This design was run with a modified .lib file in place of the original IHP SG13G2 PDK's. Gate delays, capacitances and power were changed (see the excerpt below), so these are not the results of the original IHP SG13G2. The PDK's .lef, .gds and wire RC files are unchanged.

### config.mk
export PLATFORM = ihp-sg13g2
export DESIGN_NAME = div16x8_seq_ctrl
export DESIGN_NICKNAME = d
export VERILOG_FILES = /design/src/rtl/div16x8_seq_ctrl_pkg.sv /design/src/rtl/div16x8_seq_ctrl_sub_row8.sv /design/src/rtl/div16x8_seq_ctrl.sv
export SDC_FILE = /design/constraint.sdc
export NUM_CORES = 1
export LEC_CHECK = 0
export BUFFER_PORTS_ARGS = -buffer_cell sg13g2_buf_2
export CAP_MARGIN = 10
export CORE_ASPECT_RATIO = 1.2
export CORE_UTILIZATION = 58
export DETAILED_ROUTE_END_ITERATION = 10
export LIB_FILES = /design/modified/sg13g2_stdcell_typ_1p20V_25C.lib
export PLACE_DENSITY_LB_ADDON = 0.3
export SLEW_MARGIN = 20
export SYNTH_ARGS = -nofsm -noshare
export SYNTH_HDL_FRONTEND = slang
export SYNTH_SLANG_ARGS = --single-unit
### constraint.sdc
create_clock -name clk -period 2.4 [get_ports clk]
set_input_delay 0.24 -clock clk [delete_from_list [all_inputs] [get_ports clk]]
set_output_delay 0.24 -clock clk [all_outputs]
set_load 0.05 [all_outputs]
### src/rtl/div16x8_seq_ctrl_pkg.sv
// Shared types and constants for the sequential 16/8 restoring divider.
package div_pkg;

    localparam int unsigned YW = 8;
    localparam int unsigned XW = 16;
    localparam int unsigned CW = $clog2(YW);

    // Quotient/remainder pattern reported for divide-by-zero and quotient overflow
    localparam logic [YW-1:0] ERR_Q = {YW{1'b1}};

    typedef enum logic [1:0] {
        IDLE = 2'd0,
        RUN  = 2'd1,
        DONE = 2'd2
    } state_t;

endpackage

### src/rtl/div16x8_seq_ctrl_sub_row8.sv
// One restoring-division row: (YW+1)-bit partial remainder minus YW-bit divisor,
// with restore mux. Purely combinational; the controller reuses it every cycle.
module sub_row8 #(
    parameter int unsigned YW = 8
) (
    input  logic [YW:0]   pr_i,
    input  logic [YW-1:0] y_i,
    output logic [YW-1:0] rem_o,
    output logic          qbit_o
);
    import div_pkg::*;

    logic [YW:0] diff;
    logic        borrow;

    // Unsigned subtract; because the partial remainder is always below 2*y, the
    // MSB of the (YW+1)-bit difference is exactly the borrow. Either selected
    // value is below y, so the top bit can be dropped.
    always_comb begin
        diff   = pr_i - {1'b0, y_i};
        borrow = diff[YW];
        qbit_o = ~borrow;
        rem_o  = borrow ? pr_i[YW-1:0] : diff[YW-1:0];
    end

endmodule

### src/rtl/div16x8_seq_ctrl.sv
// Sequential 16/8 restoring divider controller: valid/ready operand intake,
// YW iterations through a single shared subtractor row, held result until accepted.
module div16x8_seq_ctrl #(
    parameter int unsigned YW = 8,
    parameter int unsigned XW = 16
) (
    input  logic          clk,
    input  logic          rst,
    input  logic          in_valid,
    output logic          in_ready,
    input  logic [XW-1:0] x,
    input  logic [YW-1:0] y,
    output logic          out_valid,
    input  logic          out_ready,
    output logic [YW-1:0] q,
    output logic [YW-1:0] r,
    output logic          dz,
    output logic          ovf,
    output logic          busy
);
    import div_pkg::*;

    localparam int unsigned CNT_W = (YW > 1) ? $clog2(YW) : 1;

    if (XW != 2 * YW) begin : g_width_check
        $error("div16x8_seq_ctrl: XW must equal 2*YW");
    end

    state_t          state_q, state_d;
    logic [CNT_W-1:0] count_q, count_d;
    logic [YW-1:0]   x_lo_q, x_lo_d;
    logic [YW-1:0]   y_q, y_d;
    logic [YW-1:0]   rem_q, rem_d;
    logic [YW-1:0]   q_acc_q, q_acc_d;
    logic [YW-1:0]   q_out_q, q_out_d;
    logic [YW-1:0]   r_out_q, r_out_d;
    logic            dz_q, dz_d;
    logic            ovf_q, ovf_d;

    logic [YW:0]     row_pr;
    logic [YW-1:0]   row_rem;
    logic            row_qbit;

    // Only the low dividend half is kept: the high half seeds the remainder at
    // accept time, and the low half supplies one bit per iteration, MSB first.
    assign row_pr = {rem_q, x_lo_q[count_q]};

    sub_row8 #(.YW(YW)) u_row (
        .pr_i   (row_pr),
        .y_i    (y_q),
        .rem_o  (row_rem),
        .qbit_o (row_qbit)
    );

    // Next-state and datapath update for IDLE/RUN/DONE
    always_comb begin
        state_d = state_q;
        count_d = count_q;
        x_lo_d  = x_lo_q;
        y_d     = y_q;
        rem_d   = rem_q;
        q_acc_d = q_acc_q;
        q_out_d = q_out_q;
        r_out_d = r_out_q;
        dz_d    = dz_q;
        ovf_d   = ovf_q;

        unique case (state_q)
            IDLE: begin
                if (in_valid) begin
                    x_lo_d = x[YW-1:0];
                    y_d    = y;
                    dz_d   = 1'b0;
                    ovf_d  = 1'b0;
                    if (y == '0) begin
                        state_d = DONE;
                        dz_d    = 1'b1;
                        q_out_d = '1;
                        r_out_d = '1;
                    end else if (x[XW-1:YW] >= y) begin
                        state_d = DONE;
                        ovf_d   = 1'b1;
                        q_out_d = '1;
                        r_out_d = '1;
                    end else begin
                        state_d = RUN;
                        rem_d   = x[XW-1:YW];
                        count_d = CNT_W'(YW - 1);
                        q_acc_d = '0;
                    end
                end
            end
            RUN: begin
                rem_d   = row_rem;
                q_acc_d = {q_acc_q[YW-2:0], row_qbit};
                if (count_q == '0) begin
                    state_d = DONE;
                    q_out_d = {q_acc_q[YW-2:0], row_qbit};
                    r_out_d = row_rem;
                end else begin
                    count_d = count_q - CNT_W'(1);
                end
            end
            DONE: begin
                if (out_ready) begin
                    state_d = IDLE;
                end
            end
            default: begin
                state_d = IDLE;
            end
        endcase
    end

    // State and datapath registers with synchronous reset
    always_ff @(posedge clk) begin
        if (rst) begin
            state_q <= IDLE;
            count_q <= '0;
            x_lo_q  <= '0;
            y_q     <= '0;
            rem_q   <= '0;
            q_acc_q <= '0;
            q_out_q <= '0;
            r_out_q <= '0;
            dz_q    <= 1'b0;
            ovf_q   <= 1'b0;
        end else begin
            state_q <= state_d;
            count_q <= count_d;
            x_lo_q  <= x_lo_d;
            y_q     <= y_d;
            rem_q   <= rem_d;
            q_acc_q <= q_acc_d;
            q_out_q <= q_out_d;
            r_out_q <= r_out_d;
            dz_q    <= dz_d;
            ovf_q   <= ovf_d;
        end
    end

    assign in_ready  = (state_q == IDLE);
    assign out_valid = (state_q == DONE);
    assign busy      = (state_q != IDLE);
    assign q         = q_out_q;
    assign r         = r_out_q;
    assign dz        = dz_q;
    assign ovf       = ovf_q;

endmodule

### ihp-sg13g2_excerpts/config.mk
# From ihp-sg13g2/config.mk (excerpt)
# The design's config.mk overrides what is set with ?=.
export DONT_USE_CELLS += \
sg13g2_lgcp_1 \
sg13g2_sighold \
sg13g2_slgcp_1 \
sg13g2_dfrbp_2
export IO_PLACER_V ?= Metal2
export IO_PLACER_H ?= Metal3
export CORE_MARGIN ?= 17.5
export PLACE_DENSITY ?= 0.65
export MIN_ROUTING_LAYER    ?= Metal2
export MAX_ROUTING_LAYER    ?= Metal5
### ihp-sg13g2_excerpts/tech.lef
# From ihp-sg13g2/lef/sg13g2_tech.lef (excerpt)
LAYER Metal1
  TYPE ROUTING ;
  DIRECTION HORIZONTAL ;
  PITCH 0.42 ;
  WIDTH 0.16 ;
END Metal1
LAYER Metal2
  TYPE ROUTING ;
  DIRECTION VERTICAL ;
  PITCH 0.48 ;
  WIDTH 0.20 ;
END Metal2
LAYER Metal3
  TYPE ROUTING ;
  DIRECTION HORIZONTAL ;
  PITCH 0.42 ;
  WIDTH 0.20 ;
END Metal3
LAYER Metal4
  TYPE ROUTING ;
  DIRECTION VERTICAL ;
  PITCH 0.48 ;
  WIDTH 0.20 ;
END Metal4
LAYER Metal5
  TYPE ROUTING ;
  DIRECTION HORIZONTAL ;
  PITCH 0.42 ;
  WIDTH 0.20 ;
END Metal5
# From ihp-sg13g2/lef/sg13g2_stdcell.lef (excerpt)
SITE CoreSite
  CLASS CORE ;
  SIZE 0.48 BY 3.78 ;
END CoreSite
### ihp-sg13g2_excerpts/setRC.tcl
# From ihp-sg13g2/setRC.tcl (excerpt)
# kohm/um and pF/um, for estimates until the routed wires are extracted.
set_layer_rc -layer Metal2 -resistance 2.53519E-03 -capacitance 1.69121E-04
set_layer_rc -layer Metal3 -resistance 1.54329E-03 -capacitance 1.82832E-04
set_layer_rc -layer Metal4 -resistance 6.31424E-04 -capacitance 1.66454E-04
set_layer_rc -layer Metal5 -resistance 6.84051E-04 -capacitance 8.57431E-05
set_wire_rc -signal -resistance 2.07259E-03 -capacitance 1.73072E-04
set_wire_rc -clock -resistance 2.48603E-03 -capacitance 1.44812E-04
### ihp-sg13g2_excerpts/modified/cells.lib
/* modified .lib: these are not the original PDK's values */
/* Excerpt of the modified library that the flow read. Cells: for some kinds of gate, the type with
   the most total area after synthesis of run 1. Some cells of the worst setup path after synthesis
   of run 1 are included. Delay tables are given for some arcs of that path, cut to the rows and
   columns near its slews and loads. Of an arc's conditions, only those that set its delay on the
   path are kept. Further tables are examples, with their first few index points only. Other cells,
   attributes and tables are omitted. */
/* /design/modified/sg13g2_stdcell_typ_1p20V_25C.lib (modified) */
library (sg13g2_stdcell_typ_1p20V_25C) {
  delay_model : table_lookup;
  capacitive_load_unit (1,pf);
  leakage_power_unit : "1pW";
  time_unit : "1ns";
  voltage_unit : "1V";
  nom_voltage : 1.2;
  power_lut_template (POWER_7x7ds1) {
    variable_1 : input_transition_time;
    variable_2 : total_output_net_capacitance;
  }
  lu_table_template (TIMING_DELAY_7x7ds1) {
    variable_1 : input_net_transition;
    variable_2 : total_output_net_capacitance;
  }
  power_lut_template (passive_POWER_7x1ds1) {
    variable_1 : input_transition_time;
  }
  cell (sg13g2_a221oi_1) {
    area : 14.5152;
    cell_leakage_power : 183.113;
    pin (Y) {
      direction : "output";
      function : "!((A1*A2)+(B1*B2)+C1)";
      timing () {
        related_pin : "A1";
        timing_sense : negative_unate;
        timing_type : combinational;
        when : "(A2 * B1 * !B2 * !C1)";
        cell_rise (TIMING_DELAY_7x7ds1) {
          index_1 ("0.0186, 0.0966");
          index_2 ("0.001, 0.0234, 0.039");
          values ( \
            "0.114265, 0.328865, 0.476065", \
            "0.144597, 0.361446, 0.509013" \
          );
        }
      }
      internal_power () {
        related_pin : "C1";
        rise_power (POWER_7x7ds1) {
          index_1 ("0.0186, 0.0966");
          index_2 ("0.001, 0.0234, 0.039");
          values ( \
            "0.00591875, 0.006415, 0.00641665", \
            "0.00569119, 0.00603545, 0.00609038" \
          );
        }
      }
    }
    pin (A1) {
      direction : "input";
      capacitance : 0.00388618;
    }
    pin (A2) {
      direction : "input";
      capacitance : 0.00393324;
    }
    pin (B1) {
      direction : "input";
      capacitance : 0.00383113;
    }
    pin (B2) {
      direction : "input";
      capacitance : 0.00395697;
    }
    pin (C1) {
      direction : "input";
      capacitance : 0.00374123;
    }
  }
  cell (sg13g2_and3_1) {
    area : 12.7008;
    cell_leakage_power : 162.795;
    pin (X) {
      direction : "output";
      function : "(A*B*C)";
      timing () {
        related_pin : "C";
        timing_sense : positive_unate;
        timing_type : combinational;
        cell_rise (TIMING_DELAY_7x7ds1) {
          index_1 ("0.0186, 0.0966");
          index_2 ("0.001, 0.0234");
          values ( \
            "0.111203, 0.19259", \
            "0.14256, 0.224652" \
          );
        }
      }
    }
    pin (A) {
      direction : "input";
      capacitance : 0.00268786;
    }
    pin (B) {
      direction : "input";
      capacitance : 0.00266527;
    }
    pin (C) {
      direction : "input";
      capacitance : 0.00267383;
    }
  }
  cell (sg13g2_buf_1) {
    area : 7.2576;
    cell_leakage_power : 97.079;
    pin (X) {
      direction : "output";
      function : "A";
    }
    pin (A) {
      direction : "input";
      capacitance : 0.00239919;
    }
  }
  cell (sg13g2_buf_4) {
    area : 14.5152;
    pin (X) {
      direction : "output";
      function : "A";
      timing () {
        related_pin : "A";
        timing_sense : positive_unate;
        timing_type : combinational;
        cell_rise (TIMING_DELAY_7x7ds1) {
          index_1 ("0.0186, 0.0966");
          index_2 ("0.001, 0.0936");
          values ( \
            "0.0992078, 0.205061", \
            "0.157587, 0.265096" \
          );
        }
      }
    }
    pin (A) {
      direction : "input";
      capacitance : 0.00392428;
    }
  }
  cell (sg13g2_dfrbpq_1) {
    area : 48.9888;
    cell_leakage_power : 704.512;
    pin (Q) {
      direction : "output";
      function : "IQ";
      timing () {
        related_pin : "CLK";
        timing_sense : non_unate;
        timing_type : rising_edge;
        cell_rise (TIMING_DELAY_7x7ds1) {
          index_1 ("0.0186, 0.0966");
          index_2 ("0.001, 0.0234, 0.039, 0.0648");
          values ( \
            "0.157875, 0.223772, 0.267521, 0.340109", \
            "0.195822, 0.262299, 0.306165, 0.378392" \
          );
        }
      }
    }
    pin (CLK) {
      direction : "input";
      capacitance : 0.00387755;
      internal_power () {
        rise_power (passive_POWER_7x1ds1) {
          index_1 ("0.0186, 0.0966");
          values ( \
            "0.0113782, 0.0109803" \
          );
        }
      }
    }
    pin (D) {
      direction : "input";
      capacitance : 0.00198747;
    }
    pin (RESET_B) {
      direction : "input";
      capacitance : 0.00712132;
    }
    ff (IQ,IQN) {
      clear : "RESET_B'";
      clocked_on : "CLK";
      next_state : "D";
    }
  }
  cell (sg13g2_inv_1) {
    area : 5.4432;
    cell_leakage_power : 47.2524;
    pin (Y) {
      direction : "output";
      function : "!(A)";
      timing () {
        related_pin : "A";
        timing_sense : negative_unate;
        timing_type : combinational;
        cell_rise (TIMING_DELAY_7x7ds1) {
          index_1 ("0.0186, 0.0966");
          index_2 ("0.001, 0.0234");
          values ( \
            "0.0238551, 0.0984804", \
            "0.0462067, 0.14776" \
          );
        }
      }
    }
    pin (A) {
      direction : "input";
      capacitance : 0.00378503;
    }
  }
  cell (sg13g2_mux2_1) {
    area : 18.144;
    cell_leakage_power : 394.142;
    pin (X) {
      direction : "output";
      function : "(!S*A0)+(S*A1)";
    }
    pin (A0) {
      direction : "input";
      capacitance : 0.00266933;
    }
    pin (A1) {
      direction : "input";
      capacitance : 0.00276923;
    }
    pin (S) {
      direction : "input";
      capacitance : 0.0048483;
    }
  }
  cell (sg13g2_mux4_1) {
    area : 38.1024;
    pin (X) {
      direction : "output";
      function : "(A0*(!S0*!S1))+(A1*(S0*!S1))+(A2*(!S0*S1))+(A3*(S0*S1))";
      timing () {
        related_pin : "A3";
        timing_sense : positive_unate;
        timing_type : combinational;
        cell_fall (TIMING_DELAY_7x7ds1) {
          index_1 ("0.0186, 0.0966, 0.174");
          index_2 ("0.001, 0.0234");
          values ( \
            "0.176795, 0.260169", \
            "0.208295, 0.291523", \
            "0.23396, 0.317751" \
          );
        }
      }
    }
    pin (A0) {
      direction : "input";
      capacitance : 0.0026711;
    }
    pin (A1) {
      direction : "input";
      capacitance : 0.00264935;
    }
    pin (A2) {
      direction : "input";
      capacitance : 0.00266981;
    }
    pin (A3) {
      direction : "input";
      capacitance : 0.0027291;
    }
    pin (S0) {
      direction : "input";
      capacitance : 0.00791883;
    }
    pin (S1) {
      direction : "input";
      capacitance : 0.00481733;
    }
  }
  cell (sg13g2_nand2_1) {
    area : 7.2576;
    cell_leakage_power : 118.619;
    pin (Y) {
      direction : "output";
      function : "!(A*B)";
      timing () {
        related_pin : "A";
        timing_sense : negative_unate;
        timing_type : combinational;
        cell_rise (TIMING_DELAY_7x7ds1) {
          index_1 ("0.0186, 0.0966");
          index_2 ("0.001, 0.0234");
          values ( \
            "0.022718, 0.0868603", \
            "0.0437056, 0.129513" \
          );
        }
      }
      internal_power () {
        related_pin : "B";
        rise_power (POWER_7x7ds1) {
          index_1 ("0.0186, 0.0966");
          index_2 ("0.001, 0.0234");
          values ( \
            "0.00235932, 0.00253777", \
            "0.00217481, 0.00237313" \
          );
        }
      }
    }
    pin (A) {
      direction : "input";
      capacitance : 0.00274163;
    }
    pin (B) {
      direction : "input";
      capacitance : 0.00282921;
    }
  }
  cell (sg13g2_nor2_1) {
    area : 7.2576;
    cell_leakage_power : 67.168;
    pin (Y) {
      direction : "output";
      function : "!(A+B)";
    }
    pin (A) {
      direction : "input";
      capacitance : 0.00349678;
    }
    pin (B) {
      direction : "input";
      capacitance : 0.00335692;
    }
  }
  cell (sg13g2_nor4_2) {
    area : 21.7728;
    pin (Y) {
      direction : "output";
      function : "!(A+B+C+D)";
      timing () {
        related_pin : "B";
        timing_sense : negative_unate;
        timing_type : combinational;
        cell_fall (TIMING_DELAY_7x7ds1) {
          index_1 ("0.0186, 0.0966, 0.174");
          index_2 ("0.001, 0.0468");
          values ( \
            "0.0281922, 0.0824012", \
            "0.0596506, 0.129378", \
            "0.0784059, 0.166001" \
          );
        }
      }
    }
    pin (A) {
      direction : "input";
      capacitance : 0.00662271;
    }
    pin (B) {
      direction : "input";
      capacitance : 0.00657473;
    }
    pin (C) {
      direction : "input";
      capacitance : 0.00652287;
    }
    pin (D) {
      direction : "input";
      capacitance : 0.00636407;
    }
  }
  cell (sg13g2_o21ai_1) {
    area : 9.072;
    cell_leakage_power : 107.644;
    pin (Y) {
      direction : "output";
      function : "!((A1+A2)*B1)";
      timing () {
        related_pin : "A1";
        timing_sense : negative_unate;
        timing_type : combinational;
        cell_rise (TIMING_DELAY_7x7ds1) {
          index_1 ("0.0186, 0.0966");
          index_2 ("0.001, 0.0234, 0.039");
          values ( \
            "0.114299, 0.382402, 0.565983", \
            "0.163046, 0.437815, 0.621879" \
          );
        }
      }
    }
    pin (A1) {
      direction : "input";
      capacitance : 0.00320297;
    }
    pin (A2) {
      direction : "input";
      capacitance : 0.00317357;
    }
    pin (B1) {
      direction : "input";
      capacitance : 0.00304915;
    }
  }
  cell (sg13g2_or2_1) {
    area : 9.072;
    cell_leakage_power : 98.8097;
    pin (X) {
      direction : "output";
      function : "(A+B)";
      timing () {
        related_pin : "A";
        timing_sense : positive_unate;
        timing_type : combinational;
        cell_fall (TIMING_DELAY_7x7ds1) {
          index_1 ("0.0966, 0.174");
          index_2 ("0.001, 0.0234");
          values ( \
            "0.203887, 0.313222", \
            "0.238134, 0.350279" \
          );
        }
      }
    }
    pin (A) {
      direction : "input";
      capacitance : 0.00353031;
    }
    pin (B) {
      direction : "input";
      capacitance : 0.00328488;
    }
  }
  cell (sg13g2_tiehi) {
    area : 7.2576;
    cell_leakage_power : 53.4208;
    pin (L_HI) {
      direction : "output";
      function : "1";
    }
  }
  cell (sg13g2_xnor2_1) {
    area : 14.5152;
    cell_leakage_power : 210.348;
    pin (Y) {
      direction : "output";
      function : "!(A^B)";
      timing () {
        related_pin : "A";
        timing_sense : non_unate;
        timing_type : combinational;
        cell_rise (TIMING_DELAY_7x7ds1) {
          index_1 ("0.0186, 0.0966");
          index_2 ("0.001, 0.0234");
          values ( \
            "0.0511323, 0.17523", \
            "0.0770215, 0.205468" \
          );
        }
      }
    }
    pin (A) {
      direction : "input";
      capacitance : 0.00556557;
    }
    pin (B) {
      direction : "input";
      capacitance : 0.00503743;
    }
  }
}
Results with the modified .lib:
# --- After elaboration in Yosys (flattened, before gate mapping) ---
# Cells that the tools add are included.
classes:
  magnitude_cmp: 2
  n_addsub: 2
  n_bitwise: 1
  muxes: 32
  n_eq_ne: 9
  n_reduce_logical: 10
op_table:
  columns: ["op", "n"]
  rows:
  - ["$mux 8", 9]
  - ["$pmux 8 s2", 3]
  - ["$mux 7", 3]
  - ["$pmux 7 s2", 1]
  - ["$mux 3", 4]
  - ["$mux 2", 5]
  - ["$ne 2x2->1 const B", 5]
  - ["$sub 9x8->9", 1]
  - ["$ge 8x8->1", 1]
  - ["$logic_not 8->1", 1]
  - ["$reduce_and 4->1", 2]
  - ["$pmux 2 s3", 1]
  - ["$pmux 3 s2", 1]
  - ["$reduce_and 5->1", 1]
  - ["$lt 3x4->1 const B", 1]
  - ["$mux 1", 4]
  - ["$reduce_bool 2->1", 2]
  - ["$bmux 1 s3", 1]
  - ["$logic_not 3->1", 1]
  - ["$ne 3x1->1 const B", 1]
  - ["$reduce_and 3->1", 1]
  - ["$sub 3x1->3 const B", 1]
  - ["$eq 2x1->1 const B", 1]
  - ["$eq 2x2->1 const B", 1]
  - ["4 further kinds", 4]
totals:
  inputBits: 28
  out_inout_bits: 21
  word_cells: 66
  ff_bits: 54

# --- Logic depth before layout (Yosys ltp) ---
# Gate-level depths: netlist of run 1.
depth:
  depth_word: 6
  depth_mapped: 9

# --- By module ---
# Synthesis of run 1 repeated with hierarchy kept, for this count alone.
hier_totals:
  hier_cells: 457
  hier_area_um2: 6449.8
by_module_without_submodules:
  columns: ["module", "cells_per_inst", "instances", "seq_area_each_um2", "area_each_um2"]
  rows:
  - ["div16x8_seq_ctrl", 302, 1, 2645.4, 4864.1]
  - ["sub_row8", 155, 1, 0.0, 1585.7]

# --- Worst setup path before layout of run 1 ---
# OpenSTA, ideal clock, no wires.
synth_path:
  path_kind: "reg2reg"
  start: "register count_q[2]"
  end: "register rem_q[6]"
  path_slack_ps: 437
  setup_ps: 147
  n_path_buf: 1
  stages_incl_launch_ff: 10
  t_arrival_ps: 1816
  t_required_ps: 2253
  synth_period_minus_slack_ps: 1963
  cell_sequence: "dfrbpq_1 > mux2_1 > mux4_1 > or2_1 > a221oi_1 > or3_1 > buf_4 > and3_1 > nor4_2 > o21ai_1"
synth_between:
  elab_chain_cells: 5
synth_rtl:
  columns: ["element", "line_no", "text"]
  rows:
  - ["start, declared", "div16x8_seq_ctrl.sv:30", "logic [CNT_W-1:0] count_q, count_d;"]
  - ["start signal, assigned", "div16x8_seq_ctrl.sv:130", "count_q <= count_d;"]
  - ["$bmux 1 s3", "div16x8_seq_ctrl.sv:46", "assign row_pr = {rem_q, x_lo_q[count_q]};"]
  - ["$mux 1 (not written as such)", "div16x8_seq_ctrl.sv:46", null]
  - ["$sub 9x8->9", "div16x8_seq_ctrl_sub_row8.sv:20", "diff = pr_i - {1'b0, y_i};"]
  - ["$mux 8", "div16x8_seq_ctrl_sub_row8.sv:23", "rem_o = borrow ? pr_i[YW-1:0] : diff[YW-1:0];"]
  - ["$pmux 8 s2", "div16x8_seq_ctrl.sv:68", "unique case (state_q)"]
  - ["end signal, assigned", "div16x8_seq_ctrl.sv:133", "rem_q <= rem_d;"]
  - ["end, declared", "div16x8_seq_ctrl.sv:33", "logic [YW-1:0] rem_q, rem_d;"]
# No other way between the ends. The select of a mux whose other input is x is not followed.
# A chain may end at the register's enable or synchronous reset.

# --- Worst setup path after layout of run 1 ---
layout_path:
  start: "register count_q[2]"
  end: "register rem_q[3]"
# The elaborated chain is that of the path after synthesis.

# --- Use of the excerpt's cells after synthesis of run 1 ---
synth_cells_by_type:
  columns: ["lib_cell", "n", "area_um2"]
  rows:
  - ["dfrbpq_1", 54, 2645.4]
  - ["a221oi_1", 26, 377.4]
  - ["nand2_1", 46, 333.8]
  - ["inv_1", 41, 223.2]
  - ["nor2_1", 24, 174.2]
  - ["o21ai_1", 19, 172.4]
  - ["xnor2_1", 10, 145.2]
  - ["mux2_1", 7, 127.0]
  - ["buf_1", 12, 87.1]
  - ["or2_1", 7, 63.5]
  - ["buf_4", 3, 43.5]
  - ["nor4_2", 2, 43.5]
  - ["and3_1", 3, 38.1]
  - ["mux4_1", 1, 38.1]
  - ["tiehi", 1, 7.3]
  - ["types not in the excerpt (16)", 119, 1173.6]
  - ["total", 375, 5693.2]

# --- Cell delays on the worst setup path before layout of run 1 ---
# OpenSTA, ideal clock, no wires.
synth_path_start:
  path_kind: "reg2reg"
  launch_clock_arrival_ns: 0.0000
synth_path_arcs:
  columns: ["lib_cell", "pins", "edges", "input_slew_ns", "load_cap_pF", "arc_delay_ns", "out_arrival_ns"]
  rows:
  - ["dfrbpq_1", "CLK to Q", "rise to rise", 0.0000, 0.0290, 0.2303, 0.2303]
  - ["mux2_1", "S to X", "rise to fall", 0.1269, 0.0027, 0.1908, 0.4212]
  - ["mux4_1", "A3 to X", "fall to fall", 0.0356, 0.0226, 0.2641, 0.6853]
  - ["or2_1", "A to X", "fall to fall", 0.1014, 0.0039, 0.2203, 0.9056]
  - ["a221oi_1", "A1 to Y", "fall to rise", 0.0543, 0.0071, 0.1872, 1.0927]
  - ["or3_1", "B to X", "rise to rise", 0.1702, 0.0041, 0.2250, 1.3177]
  - ["buf_4", "A to X", "rise to rise", 0.0568, 0.0299, 0.1611, 1.4788]
  - ["and3_1", "C to X", "rise to rise", 0.0670, 0.0066, 0.1510, 1.6298]
  - ["nor4_2", "B to Y", "rise to fall", 0.0512, 0.0031, 0.0442, 1.6739]
  - ["o21ai_1", "A1 to Y", "fall to rise", 0.0448, 0.0020, 0.1424, 1.8164]
synth_path_end:
  t_arrival_ns: 1.8164
  t_required_ns: 2.2532
  path_slack_ns: 0.4368

Results with the modified .lib:
==> results of run 1 <==
## cells by family after synthesis
logic type	synth area share
xor+xnor	0.0306
mux	0.0290
compound gates	0.171
other cells	0.00127
buf+inv	0.0621
flops	0.465
simple gates	0.241
## cells in the mapped netlist (all sizes together) (2+ instances only)
master / number
a21o: 5
a21oi: 29
a221oi: 26
a22oi: 9
and2: 3
and3: 3
buf: 15
dfrbpq: 54
inv: 41
mux2: 7
nand2: 47
nand2b: 18
nand3: 13
nand4: 3
nor2: 25
nor2b: 14
nor3: 8
nor4: 8
o21ai: 19
or2: 7
or3: 4
or4: 2
xnor2: 10
xor2: 2
## final cells by class
class                           instances  area (sq um)
Inverter                               41           223
Fill cell                             498          2790
Tie cell                               54           392
Multi-Input combinational cell        264          2690
Sequential cell                        54          2650
Timing Repair Buffer                   70           599
Clock buffer                           11           160
## per-stage QoR
step | worst slack (ns) | cells | hold WS [ns] | area, sq um | power, W
after detailed placement | 0.143 | 483 | 0.315 | 6550 | 0.00244
after CTS | 0.125 | 494 | 0.0614 | 6710 | 0.00292
after global routing | 0.00361 | 494 | 0.0458 | 6710 | 0.00303
final | 0.0976 | 494 | 0.0825 | 6710 | 0.00291
after floorplan | 0.437 | 428 | 0.291 | 6080 | 0.00220
after global placement | 0.244 | 483 | 0.306 | 6550 | 0.00241
## registers in the layout (all words and copies together) (netlist names)
name	cells
q	8
rem_q	8
state_q	2
q_acc_q	7
y_q	8
dz	1
count_q	3
ovf	1
x_lo_q	8
r	8
## worst max-delay path, cell delays in order, from the launching register on
cell and delay (ns):
sg13g2_dfrbpq_1 0.29, sg13g2_mux2_1 0.21, sg13g2_mux4_1 0.26, sg13g2_or2_1 0.25, sg13g2_a221oi_1 0.23, sg13g2_or3_1 0.45
sg13g2_nor2_1 0.11, sg13g2_xnor2_1 0.15, sg13g2_a221oi_1 0.23
## power by group through the flow
stage | Combinational [W] | Clock [W] | Sequential [W]
after global routing | 0.000975 | 0.000540 | 0.00152
after detailed placement | 0.000900 | 0 | 0.00154
final | 0.000904 | 0.000500 | 0.00151
after global placement | 0.000884 | 0 | 0.00153
after CTS | 0.000902 | 0.000511 | 0.00151
after floorplan | 0.000589 | 0 | 0.00161
## worst max-delay path by stage
stage / to / slack [ns] / cells after the start
after floorplan: rem_q[6] / 0.44 / 9
after detailed placement: rem_q[3] / 0.14 / 8
final: rem_q[3] / 0.1 / 8
after CTS: rem_q[3] / 0.12 / 8
after global routing: rem_q[3] / 0.004 / 8
after global placement: count_q[0] / 0.24 / 9
## routing by layer
metal | GRT usage | share of wire | vias up
Metal5 | 0 | 0.0037 | -
Metal4 | 0.00519 | 0.060 | 6
Metal3 | 0.130 | 0.43 | 114
Metal2 | 0.231 | 0.51 | 1317
Metal1 | - | - | 1528
==> flow_summary.html, run 1 <==
<table>
<tr><th>Metric</th><th>Value</th></tr>
<tr><th colspan="2">STA</th></tr>
<tr><td>Clock period minus final worst setup slack</td><td>~2.3 ns</td></tr>
<tr><td>Number of max-fanout violations in the final report</td><td>0</td></tr>
<tr><td>Finish-stage setup viols</td><td>0</td></tr>
<tr><td>Accumulated negative setup slack</td><td>0 ns</td></tr>
<tr><td>Maximum clock skew at final layout</td><td>roughly 0.017 ns</td></tr>
<tr><td>Slew margin rel.</td><td>0.851</td></tr>
<tr><td>Fmax</td><td>0.434 GHz</td></tr>
<tr><td>Number of hold violations in the final report</td><td>0</td></tr>
<tr><td>Worst Tran Pin Value</td><td>roughly 0.37 ns</td></tr>
<tr><td>Final-report max-slew violation count</td><td>0</td></tr>
<tr><td>RSZ-0062 raised after global routing</td><td>no</td></tr>
<tr><td>Fraction of the cycle the final worst path needs</td><td>0.959</td></tr>
<tr><th colspan="2">CTS</th></tr>
<tr><td>Maximum level of the CTS H-tree</td><td>3</td></tr>
<tr><td>Post-CTS Hold Buffers</td><td>0</td></tr>
<tr><td>Maximum root-to-sink buffer count</td><td>2</td></tr>
<tr><td>Number of buffers added by the clock tree synthesis step</td><td>9</td></tr>
<tr><td>Root buffer cell</td><td>sg13g2_buf_4</td></tr>
<tr><td>Post-CTS clock slew at the launch and capture registers of the worst setup and hold paths</td><td>approximately 0.090 ns</td></tr>
<tr><td>Count of instances resized after the clock tree is built</td><td>0</td></tr>
<tr><td>Post-CTS Setup Inserts</td><td>0</td></tr>
<tr><td>CTS tree</td><td>built</td></tr>
<tr><td>Sink Count</td><td>between 50 and 60</td></tr>
<tr><td>Worst skew pair latency</td><td>approximately 0.37 ns</td></tr>
<tr><th colspan="2">Routing</th></tr>
<tr><td>Starting DRT DRC Count</td><td>just over 200</td></tr>
<tr><td>Via count</td><td>2965</td></tr>
<tr><td>Detail Route Antenna Nets</td><td>0</td></tr>
<tr><td>Via count normalized by instance count</td><td>roughly 6</td></tr>
<tr><td>Number of iterations in the first detailed-routing pass</td><td>4</td></tr>
<tr><td>Drt total wl</td><td>between 10 and 15 mm</td></tr>
<tr><td>Wire per inst</td><td>21.8 microns</td></tr>
<tr><td>Wire length on Metal3</td><td>around 4.6 mm</td></tr>
<tr><td>Post-detailed-route DRC marker count</td><td>0</td></tr>
<tr><td>Metal4 WL post-DR</td><td>648 microns</td></tr>
<tr><td>Sum of routed wire segments on Metal2</td><td>about 5.5 mm</td></tr>
<tr><th colspan="2">Power</th></tr>
<tr><td>Seq pwr share</td><td>0.517</td></tr>
<tr><td>Portion of total power attributed to combinational logic</td><td>0.311</td></tr>
<tr><td>Sw frac</td><td>0.279</td></tr>
<tr><td>Cell internal pwr</td><td>between 0.002 and 0.0025 W</td></tr>
<tr><td>Power density of the placed cells</td><td>between 400 and 500 nW/um^2</td></tr>
<tr><td>Share of total power in the clock network</td><td>0.172</td></tr>
<tr><td>Sw power</td><td>~0.0008 W</td></tr>
<tr><td>Peak supply drop</td><td>about 0.003 V</td></tr>
<tr><td>Leakage</td><td>approximately 200 nW</td></tr>
<tr><th colspan="2">Critical path</th></tr>
<tr><td>Maximum fanout encountered on the critical timing path</td><td>8</td></tr>
<tr><td>Reg-to-reg startpoint</td><td>count_q[2]</td></tr>
<tr><td>Timing startpoint of the critical path</td><td>count_q[2]</td></tr>
<tr><td>R2R Path End</td><td>rem_q[3]</td></tr>
<tr><td>Reg-to-reg setup timing slack</td><td>~0.1 ns</td></tr>
<tr><td>Type of element launching the critical path</td><td>register</td></tr>
<tr><td>Data arrival time of the critical path</td><td>approximately 2.5 ns</td></tr>
<tr><td>Class of the most critical setup path</td><td>reg -&gt; reg</td></tr>
<tr><td>Endpoint kind of the worst setup timing path</td><td>register</td></tr>
<tr><td>Data required time of the critical path</td><td>~2.6 ns</td></tr>
<tr><td>Depth of the worst register-to-register path</td><td>8</td></tr>
<tr><th colspan="2">Run</th></tr>
<tr><td>Number of violations of the max-capacitance limit</td><td>0</td></tr>
<tr><th colspan="2">Status</th></tr>
<tr><td>Status</td><td>complete, no violations</td></tr>
<tr><th colspan="2">Logic synthesis</th></tr>
<tr><td>Synth Cell Area</td><td>roughly 5700 sq um</td></tr>
<tr><td>Yosys synthesis warning count</td><td>1</td></tr>
<tr><td>Number of unique standard cell types used by synthesis</td><td>31</td></tr>
<tr><td>Synth top area share</td><td>0.465</td></tr>
<tr><td>Instance count of the mapped netlist</td><td>around 380</td></tr>
<tr><td>Leading post-synthesis cells by cell area</td><td>sg13g2_dfrbpq_1, sg13g2_a221oi_1, sg13g2_nand2_1, sg13g2_a21oi_1, sg13g2_inv_1</td></tr>
<tr><td>Share of synthesized area occupied by flip-flops and latches</td><td>0.465</td></tr>
<tr><td>Synthesis-stage register bit count</td><td>54</td></tr>
<tr><td>Synthesized area divided by synthesized cell count</td><td>about 15 sq um</td></tr>
<tr><td>Cell type contributing the most total cell area after synthesis</td><td>sg13g2_dfrbpq_1</td></tr>
<tr><td>Most used DFF post-synth</td><td>sg13g2_dfrbpq_1</td></tr>
<tr><th colspan="2">Global routing</th></tr>
<tr><td>Global-route congestion overflow total</td><td>0</td></tr>
<tr><td>Initial antenna violation count</td><td>0</td></tr>
<tr><td>Wire length of the first global-routing pass</td><td>approximately 18 mm</td></tr>
<tr><td>Pin count of the biggest net entering global routing</td><td>9</td></tr>
<tr><td>Overall routing resource usage</td><td>0.0877</td></tr>
<tr><td>Vias in the first global route</td><td>approximately 3000</td></tr>
<tr><th colspan="2">Min path</th></tr>
<tr><td>Hold WC Path Type</td><td>in -&gt; reg</td></tr>
<tr><td>Worst hold path depth</td><td>3</td></tr>
<tr><td>Source of the worst hold timing path</td><td>x[4]</td></tr>
<tr><td>Endpoint of the worst hold path</td><td>x_lo_q[4]</td></tr>
<tr><th colspan="2">Final layout</th></tr>
<tr><td>Fraction of final layout cells with drive strength greater than 1</td><td>0.132</td></tr>
<tr><td>Antenna diode instance count</td><td>0</td></tr>
<tr><td>Final core utilization</td><td>0.706</td></tr>
<tr><td>Layout overhead on the synthesized area</td><td>17.8%</td></tr>
<tr><td>Layout Nets</td><td>approximately 520</td></tr>
<tr><td>Most frequent cells in the layout</td><td>sg13g2_dfrbpq_1, sg13g2_tiehi, sg13g2_buf_2, sg13g2_nand2_1, sg13g2_inv_1</td></tr>
<tr><th colspan="2">Floorplanning</th></tr>
<tr><td>I/O pin cnt</td><td>49</td></tr>
<tr><td>Starting Density</td><td>0.599</td></tr>
<tr><td>DIE WIDTH</td><td>125 microns</td></tr>
<tr><td>Standard cell core area</td><td>about 9500 sq um</td></tr>
<tr><td>Site row count</td><td>28</td></tr>
<tr><td>Floorplan die area</td><td>between 15000 and 20000 sq um</td></tr>
<tr><td>Die height</td><td>roughly 140 microns</td></tr>
<tr><td>Well-tap cell count</td><td>0</td></tr>
<tr><th colspan="2">Placement</th></tr>
<tr><td>IO buf count</td><td>48</td></tr>
<tr><td>Final RePlAce weighted congestion</td><td>between 0.5 and 0.6</td></tr>
<tr><td>Sum of net half-perimeters after detailed placement</td><td>8.88 mm</td></tr>
</table>
(Power assumes the default switching activity.)
==> inputs of run 2 (changes only) <==
Clock period 2.4 ns to 2.39 ns, I/O delays scaled along.
Results with the modified .lib:
==> flow_summary.html, run 2 (synthesis gave the netlist of run 1 again) <==
<table>
<tr><th>Metric</th><th>Value</th></tr>
<tr><th colspan="2">Status</th></tr>
<tr><td>Status</td><td>complete, no violations</td></tr>
<tr><th colspan="2">Routing</th></tr>
<tr><td>Via count</td><td>2914</td></tr>
<tr><td>Drt total wl</td><td>10.6 mm</td></tr>
<tr><td>Wire per inst</td><td>roughly 21 microns</td></tr>
<tr><td>Starting DRT DRC Count</td><td>roughly 260</td></tr>
<tr><td>Post-detailed-route DRC marker count</td><td>0</td></tr>
<tr><td>Number of iterations in the first detailed-routing pass</td><td>4</td></tr>
<tr><td>Via count normalized by instance count</td><td>about 5.9</td></tr>
<tr><td>Detail Route Antenna Nets</td><td>0</td></tr>
<tr><th colspan="2">Floorplanning</th></tr>
<tr><td>I/O pin cnt</td><td>between 40 and 50</td></tr>
<tr><td>DIE WIDTH</td><td>around 130 microns</td></tr>
<tr><td>Die height</td><td>around 140 microns</td></tr>
<tr><td>Starting Density</td><td>0.599</td></tr>
<tr><td>Well-tap cell count</td><td>0</td></tr>
<tr><td>Floorplan die area</td><td>18000 sq um</td></tr>
<tr><td>Site row count</td><td>28</td></tr>
<tr><td>Standard cell core area</td><td>~9500 sq um</td></tr>
<tr><th colspan="2">STA</th></tr>
<tr><td>Fmax</td><td>roughly 0.44 GHz</td></tr>
<tr><td>Fraction of the cycle the final worst path needs</td><td>0.944</td></tr>
<tr><td>Number of max-fanout violations in the final report</td><td>0</td></tr>
<tr><td>RSZ-0062 raised after global routing</td><td>no</td></tr>
<tr><td>Maximum clock skew at final layout</td><td>about 0.011 ns</td></tr>
<tr><td>Accumulated negative setup slack</td><td>0 ns</td></tr>
<tr><td>Number of hold violations in the final report</td><td>0</td></tr>
<tr><td>Worst Tran Pin Value</td><td>between 0.3 and 0.4 ns</td></tr>
<tr><td>Slew margin rel.</td><td>0.850</td></tr>
<tr><td>Final-report max-slew violation count</td><td>0</td></tr>
<tr><td>Clock period minus final worst setup slack</td><td>2.26 ns</td></tr>
<tr><td>Finish-stage setup viols</td><td>0</td></tr>
<tr><td>Setup ws final</td><td>approximately 0.13 ns</td></tr>
<tr><th colspan="2">Critical path</th></tr>
<tr><td>Maximum fanout encountered on the critical timing path</td><td>6</td></tr>
<tr><td>Data arrival time of the critical path</td><td>about 2.5 ns</td></tr>
<tr><td>Data required time of the critical path</td><td>around 2.6 ns</td></tr>
<tr><td>Class of the most critical setup path</td><td>reg -&gt; reg</td></tr>
<tr><td>Type of element launching the critical path</td><td>register</td></tr>
<tr><td>CP max stage cell</td><td>sg13g2_o21ai_1</td></tr>
<tr><td>Maximum cell stage delay along the critical path</td><td>0.31 ns</td></tr>
<tr><td>Cell occurring most often along the worst timing path</td><td>sg13g2_o21ai_1</td></tr>
<tr><td>Endpoint kind of the worst setup timing path</td><td>register</td></tr>
<tr><td>Reg-to-reg setup timing slack</td><td>approximately 0.13 ns</td></tr>
<tr><td>Cell breakdown of the critical path</td><td>mux2_1 &gt; mux4_1 &gt; buf_1 &gt; nor2_1 &gt; o21ai_1 &gt; and3_1 &gt; o21ai_1 &gt; xor2_1 &gt; a221oi_1</td></tr>
<tr><th colspan="2">CTS</th></tr>
<tr><td>Maximum level of the CTS H-tree</td><td>3</td></tr>
<tr><td>Count of instances resized after the clock tree is built</td><td>0</td></tr>
<tr><td>CTS tree</td><td>built</td></tr>
<tr><td>Maximum root-to-sink buffer count</td><td>2</td></tr>
<tr><td>Number of buffers added by the clock tree synthesis step</td><td>9</td></tr>
<tr><td>Post-CTS Setup Inserts</td><td>0</td></tr>
<tr><td>Post-CTS Hold Buffers</td><td>0</td></tr>
<tr><td>Post-CTS clock slew at the launch and capture registers of the worst setup and hold paths</td><td>~0.08 ns</td></tr>
<tr><td>Root buffer cell</td><td>sg13g2_buf_4</td></tr>
<tr><td>Sink Count</td><td>between 50 and 60</td></tr>
<tr><td>Worst skew pair latency</td><td>0.37 ns</td></tr>
<tr><th colspan="2">Min path</th></tr>
<tr><td>Hold WC Path Type</td><td>in -&gt; reg</td></tr>
<tr><th colspan="2">Final layout</th></tr>
<tr><td>Layout filler cell count</td><td>484</td></tr>
<tr><td>Sequential cell area</td><td>between 2000 and 3000 sq um</td></tr>
<tr><td>Layout Nets</td><td>between 500 and 600</td></tr>
<tr><td>Antenna diode instance count</td><td>0</td></tr>
<tr><td>Layout overhead on the synthesized area</td><td>17.8%</td></tr>
<tr><td>Most frequent cells in the layout</td><td>sg13g2_dfrbpq_1, sg13g2_tiehi, sg13g2_buf_2, sg13g2_nand2_1, sg13g2_inv_1</td></tr>
<tr><td>Fraction of final layout cells with drive strength greater than 1</td><td>0.132</td></tr>
<tr><td>Total area of multi-input combinational cells</td><td>between 2000 and 3000 sq um</td></tr>
<tr><th colspan="2">Placement</th></tr>
<tr><td>Sum of net half-perimeters after detailed placement</td><td>between 8 and 9 mm</td></tr>
<tr><td>Minimum setup slack after placement</td><td>~0.17 ns</td></tr>
<tr><td>Final RePlAce weighted congestion</td><td>between 0.5 and 0.6</td></tr>
<tr><td>IO buf count</td><td>48</td></tr>
<tr><th colspan="2">Run</th></tr>
<tr><td>Number of violations of the max-capacitance limit</td><td>0</td></tr>
<tr><th colspan="2">Power</th></tr>
<tr><td>Overall power consumption</td><td>a little under 0.003 W</td></tr>
<tr><td>Power density of the placed cells</td><td>about 440 nW/um^2</td></tr>
<tr><td>Leakage</td><td>203 nW</td></tr>
<tr><td>Peak supply drop</td><td>slightly below 0.007 V</td></tr>
<tr><th colspan="2">Global routing</th></tr>
<tr><td>Vias in the first global route</td><td>2952</td></tr>
<tr><td>Overall routing resource usage</td><td>0.0864</td></tr>
<tr><td>Initial antenna violation count</td><td>0</td></tr>
<tr><td>Wire length of the first global-routing pass</td><td>around 17 mm</td></tr>
<tr><td>Pin count of the biggest net entering global routing</td><td>9</td></tr>
<tr><td>Global-route congestion overflow total</td><td>0</td></tr>
</table>
==> run 2: cell counts in the layout (fill, tap and decap cells not counted) <==
No cell type changed its count.
==> run 2: per-stage QoR <==
stage	hold slack, ns	std cells	cell area, sq um	utilization
global placement	0.305	483	6550	0.689
CTS	0.0549	494	6710	0.706
finish	0.0719	494	6710	0.706
floorplan	0.291	428	6080	-
global route	0.0329	494	6710	0.706
detailed placement	0.310	483	6550	0.689
==> run 2: where the power goes <==
part | switching, W | internal, W
registers | 0.0000834 | 0.00143
clock network | 0.000229 | 0.000273
logic | 0.000501 | 0.000405
==> run 2: worst paths after layout <==
path / cells after the start / from / to
worst max-delay path: 9 / count_q[2] / r[2]
worst min-delay path: 3 / x[3] / x_lo_q[3]
worst max register to register: 9 / count_q[2] / r[2]
worst min register to register: 2 / x_lo_q[6] / x_lo_q[6]
==> run 2: cell type report <==
type | instances | share of cell area
flip-flops and latches | 54 | 0.394
repair buffers | 70 | 0.0893
multi-input cells | 264 | 0.401
clock buffers | 11 | 0.0238
inverters | 41 | 0.0333
tie cells | 54 | 0.0584
==> run 2: metal layers <==
| metal | wire length (microns) | vias to the layer above | share of wire | track usage |
|---|---|---|---|---|
| Metal3 | 4670 | 89 | 0.44 | 0.130 |
| Metal4 | 531 | 0 | 0.050 | 0.00300 |
| Metal5 | 0 | - | 0 | 0 |
| Metal2 | 5410 | 1295 | 0.51 | 0.227 |
| Metal1 | - | 1530 | - | - |
==> run 2: critical path: cells and delay by family (launching register included) <==
kind,cells,cell delay [ns]
flip-flops,1,0.29
XOR/XNOR,1,0.14
buffers and inverters,1,0.20
AO/OA/AOI/OAI,3,0.70
multiplexers,2,0.47
AND/OR/NAND/NOR,2,0.29
==> inputs of run 3 (changes only) <==
Clock period 2.39 ns to 2.1 ns, I/O delays scaled along.
Results with the modified .lib:
==> flow_summary.html, run 3 (synthesis gave the netlist of run 1 again) <==
<table>
<tr><th>Metric</th><th>Value</th></tr>
<tr><th colspan="2">Critical path</th></tr>
<tr><td>Data required time of the critical path</td><td>2.31 ns</td></tr>
<tr><td>Type of element launching the critical path</td><td>register</td></tr>
<tr><td>Maximum fanout encountered on the critical timing path</td><td>8</td></tr>
<tr><td>CP max stage cell</td><td>sg13g2_or3_2</td></tr>
<tr><td>Family with the most delay on the worst path</td><td>simple AND/OR/NAND/NOR gates</td></tr>
<tr><td>Class of the most critical setup path</td><td>reg -&gt; reg</td></tr>
<tr><td>Reg-to-reg startpoint</td><td>count_q[2]</td></tr>
<tr><td>Data arrival time of the critical path</td><td>2.30 ns</td></tr>
<tr><td>Sum of buffers and inverters on the critical path</td><td>0</td></tr>
<tr><td>Cell occurring most often along the worst timing path</td><td>sg13g2_a221oi_1</td></tr>
<tr><td>Timing startpoint of the critical path</td><td>count_q[2]</td></tr>
<tr><td>Cell breakdown of the critical path</td><td>mux2_1 &gt; mux4_1 &gt; or2_1 &gt; a221oi_1 &gt; or3_2 &gt; nor2_1 &gt; xnor2_1 &gt; a221oi_1</td></tr>
<tr><td>Maximum cell stage delay along the critical path</td><td>around 0.36 ns</td></tr>
<tr><td>Endpoint kind of the worst setup timing path</td><td>register</td></tr>
<tr><th colspan="2">CTS</th></tr>
<tr><td>Number of buffers added by the clock tree synthesis step</td><td>9</td></tr>
<tr><td>Post-CTS clock slew at the launch and capture registers of the worst setup and hold paths</td><td>0.09 ns</td></tr>
<tr><td>Root buffer cell</td><td>sg13g2_buf_4</td></tr>
<tr><td>Maximum root-to-sink buffer count</td><td>2</td></tr>
<tr><td>CTS tree</td><td>built</td></tr>
<tr><td>Sink Count</td><td>between 50 and 60</td></tr>
<tr><td>Maximum level of the CTS H-tree</td><td>3</td></tr>
<tr><td>Worst skew pair latency</td><td>about 0.37 ns</td></tr>
<tr><th colspan="2">Global routing</th></tr>
<tr><td>Vias in the first global route</td><td>approximately 3000</td></tr>
<tr><td>Wire length of the first global-routing pass</td><td>17.5 mm</td></tr>
<tr><td>Initial antenna violation count</td><td>0</td></tr>
<tr><td>Global-route congestion overflow total</td><td>0</td></tr>
<tr><td>Pin count of the biggest net entering global routing</td><td>9</td></tr>
<tr><td>Overall routing resource usage</td><td>0.0872</td></tr>
<tr><th colspan="2">Routing</th></tr>
<tr><td>Via count</td><td>2930</td></tr>
<tr><td>Wire length on Metal3</td><td>around 4.7 mm</td></tr>
<tr><td>Detail Route Antenna Nets</td><td>0</td></tr>
<tr><td>Sum of routed wire segments on Metal2</td><td>approximately 5.7 mm</td></tr>
<tr><td>Wire per inst</td><td>21.7 microns</td></tr>
<tr><td>Starting DRT DRC Count</td><td>210</td></tr>
<tr><td>Drt total wl</td><td>10.9 mm</td></tr>
<tr><td>Metal4 WL post-DR</td><td>514 microns</td></tr>
<tr><td>Post-detailed-route DRC marker count</td><td>0</td></tr>
<tr><td>Via count normalized by instance count</td><td>approximately 5.8</td></tr>
<tr><td>Number of iterations in the first detailed-routing pass</td><td>4</td></tr>
<tr><th colspan="2">Floorplanning</th></tr>
<tr><td>Site row count</td><td>28</td></tr>
<tr><td>Well-tap cell count</td><td>0</td></tr>
<tr><td>Starting Density</td><td>0.599</td></tr>
<tr><td>Standard cell core area</td><td>between 9000 and 10000 sq um</td></tr>
<tr><td>Floorplan die area</td><td>about 18000 sq um</td></tr>
<tr><td>Die height</td><td>approximately 140 microns</td></tr>
<tr><td>I/O pin cnt</td><td>49</td></tr>
<tr><td>DIE WIDTH</td><td>around 130 microns</td></tr>
<tr><th colspan="2">Final layout</th></tr>
<tr><td>Layout Nets</td><td>approximately 530</td></tr>
<tr><td>Fraction of final layout cells with drive strength greater than 1</td><td>0.151</td></tr>
<tr><td>Layout overhead on the synthesized area</td><td>20.3%</td></tr>
<tr><td>Layout filler cell count</td><td>between 400 and 500</td></tr>
<tr><td>Post-route insts no fill</td><td>approximately 500</td></tr>
<tr><td>Most frequent cells in the layout</td><td>sg13g2_tiehi, sg13g2_dfrbpq_1, sg13g2_buf_2, sg13g2_nand2_1, sg13g2_inv_1</td></tr>
<tr><td>Most common cell after layout, fill and taps aside</td><td>sg13g2_tiehi</td></tr>
<tr><td>Antenna diode instance count</td><td>0</td></tr>
<tr><td>Final core utilization</td><td>0.721</td></tr>
<tr><th colspan="2">Placement</th></tr>
<tr><td>Sum of net half-perimeters after detailed placement</td><td>about 8.8 mm</td></tr>
<tr><td>Inst Count DP</td><td>493</td></tr>
<tr><td>IO buf count</td><td>48</td></tr>
<tr><td>Final RePlAce weighted congestion</td><td>about 0.57</td></tr>
<tr><th colspan="2">Min path</th></tr>
<tr><td>Source of the worst hold timing path</td><td>x[3]</td></tr>
<tr><td>Hold WC Path Type</td><td>in -&gt; reg</td></tr>
<tr><th colspan="2">Run</th></tr>
<tr><td>Number of violations of the max-capacitance limit</td><td>0</td></tr>
<tr><th colspan="2">STA</th></tr>
<tr><td>Slew margin rel.</td><td>0.870</td></tr>
<tr><td>Final-report max-slew violation count</td><td>0</td></tr>
<tr><td>Number of hold violations in the final report</td><td>0</td></tr>
<tr><td>Finish-stage setup viols</td><td>0</td></tr>
<tr><td>Fmax</td><td>0.480 GHz</td></tr>
<tr><td>RSZ-0062 raised after global routing</td><td>yes</td></tr>
<tr><td>Worst Tran Pin Value</td><td>0.327 ns</td></tr>
<tr><td>Number of max-fanout violations in the final report</td><td>0</td></tr>
<tr><td>Maximum clock skew at final layout</td><td>roughly 0.014 ns</td></tr>
<tr><td>Fraction of the cycle the final worst path needs</td><td>0.993</td></tr>
<tr><td>Clock period minus final worst setup slack</td><td>around 2.1 ns</td></tr>
<tr><th colspan="2">Power</th></tr>
<tr><td>Power density of the placed cells</td><td>about 500 nW/um^2</td></tr>
<tr><td>Peak supply drop</td><td>0.00525 V</td></tr>
<tr><td>Leakage</td><td>roughly 200 nW</td></tr>
<tr><th colspan="2">Status</th></tr>
<tr><td>Status</td><td>complete, no violations</td></tr>
</table>
==> run 3: through the flow <==
step | cell area [sq um] | worst slack [ns] | setup TNS, ns | power (W) | hold WS (ns)
final | 6850 | 0.0156 | 0 | 0.00342 | 0.0537
after global routing | 6850 | -0.0811 | -0.499 | 0.00355 | 0.00839
after CTS | 6790 | -0.00679 | -0.0129 | 0.00339 | 0.0293
after detailed placement | 6630 | -0.0689 | -0.264 | 0.00283 | 0.308
after global placement | 6630 | 0.00668 | 0 | 0.00281 | 0.305
after floorplan | 6080 | 0.137 | 0 | 0.00252 | 0.291
==> run 3: what timing repair did <==
item                       4_1_cts  5_1_grt
gates resized for setup          1        9
gates cloned                     0        0
setup endpoints to repair        2       15
setup buffers                    0        0
hold buffers                     0        0
pin swaps                        0       12
==> run 3: final timing paths <==
kind / cells past startpoint / to / slack, ns
setup / recovery: 8 / rem_q[0] / 0.02
hold / removal: 3 / x_lo_q[3] / 0.05
setup reg to reg: 8 / rem_q[0] / 0.02
hold reg to reg: 2 / x_lo_q[1] / 0.33
==> run 3: final cells by class <==
| type | count | area [sq um] | area share |
|---|---|---|---|
| Clock buffer | 11 | 160 | 0.0233 |
| Inverter | 41 | 223 | 0.0326 |
| Timing Repair Buffer | 80 | 704 | 0.103 |
| Multi-Input combinational cell | 264 | 2730 | 0.398 |
| Sequential cell | 54 | 2650 | 0.386 |
| Tie cell | 54 | 392 | 0.0572 |
==> run 3: worst reg2reg max path: stages, from the launching register on <==
cell             delay, ns
sg13g2_dfrbpq_2       0.24
sg13g2_mux2_1         0.18
sg13g2_mux4_1         0.28
sg13g2_or2_1          0.23
sg13g2_a221oi_1       0.21
sg13g2_or3_2          0.36
sg13g2_nor2_1         0.08
sg13g2_xnor2_1        0.14
sg13g2_a221oi_1       0.22
==> run 3: per-layer routing <==
layer   track usage  part of all wire  up-vias
Metal1            -                 -     1547
Metal2        0.229              0.52     1293
Metal3        0.132              0.43       86
Metal4      0.00191             0.047        4
Metal5            0            0.0038        -
==> run 3: power breakdown <==
group / total [W] / internal (W) / switching, W
Clock: 0.000571 / 0.000311 / 0.000259
Combinational: 0.00113 / 0.000521 / 0.000607
Sequential: 0.00172 / 0.00163 / 0.0000903
Total: 0.00342 / 0.00246 / 0.000957
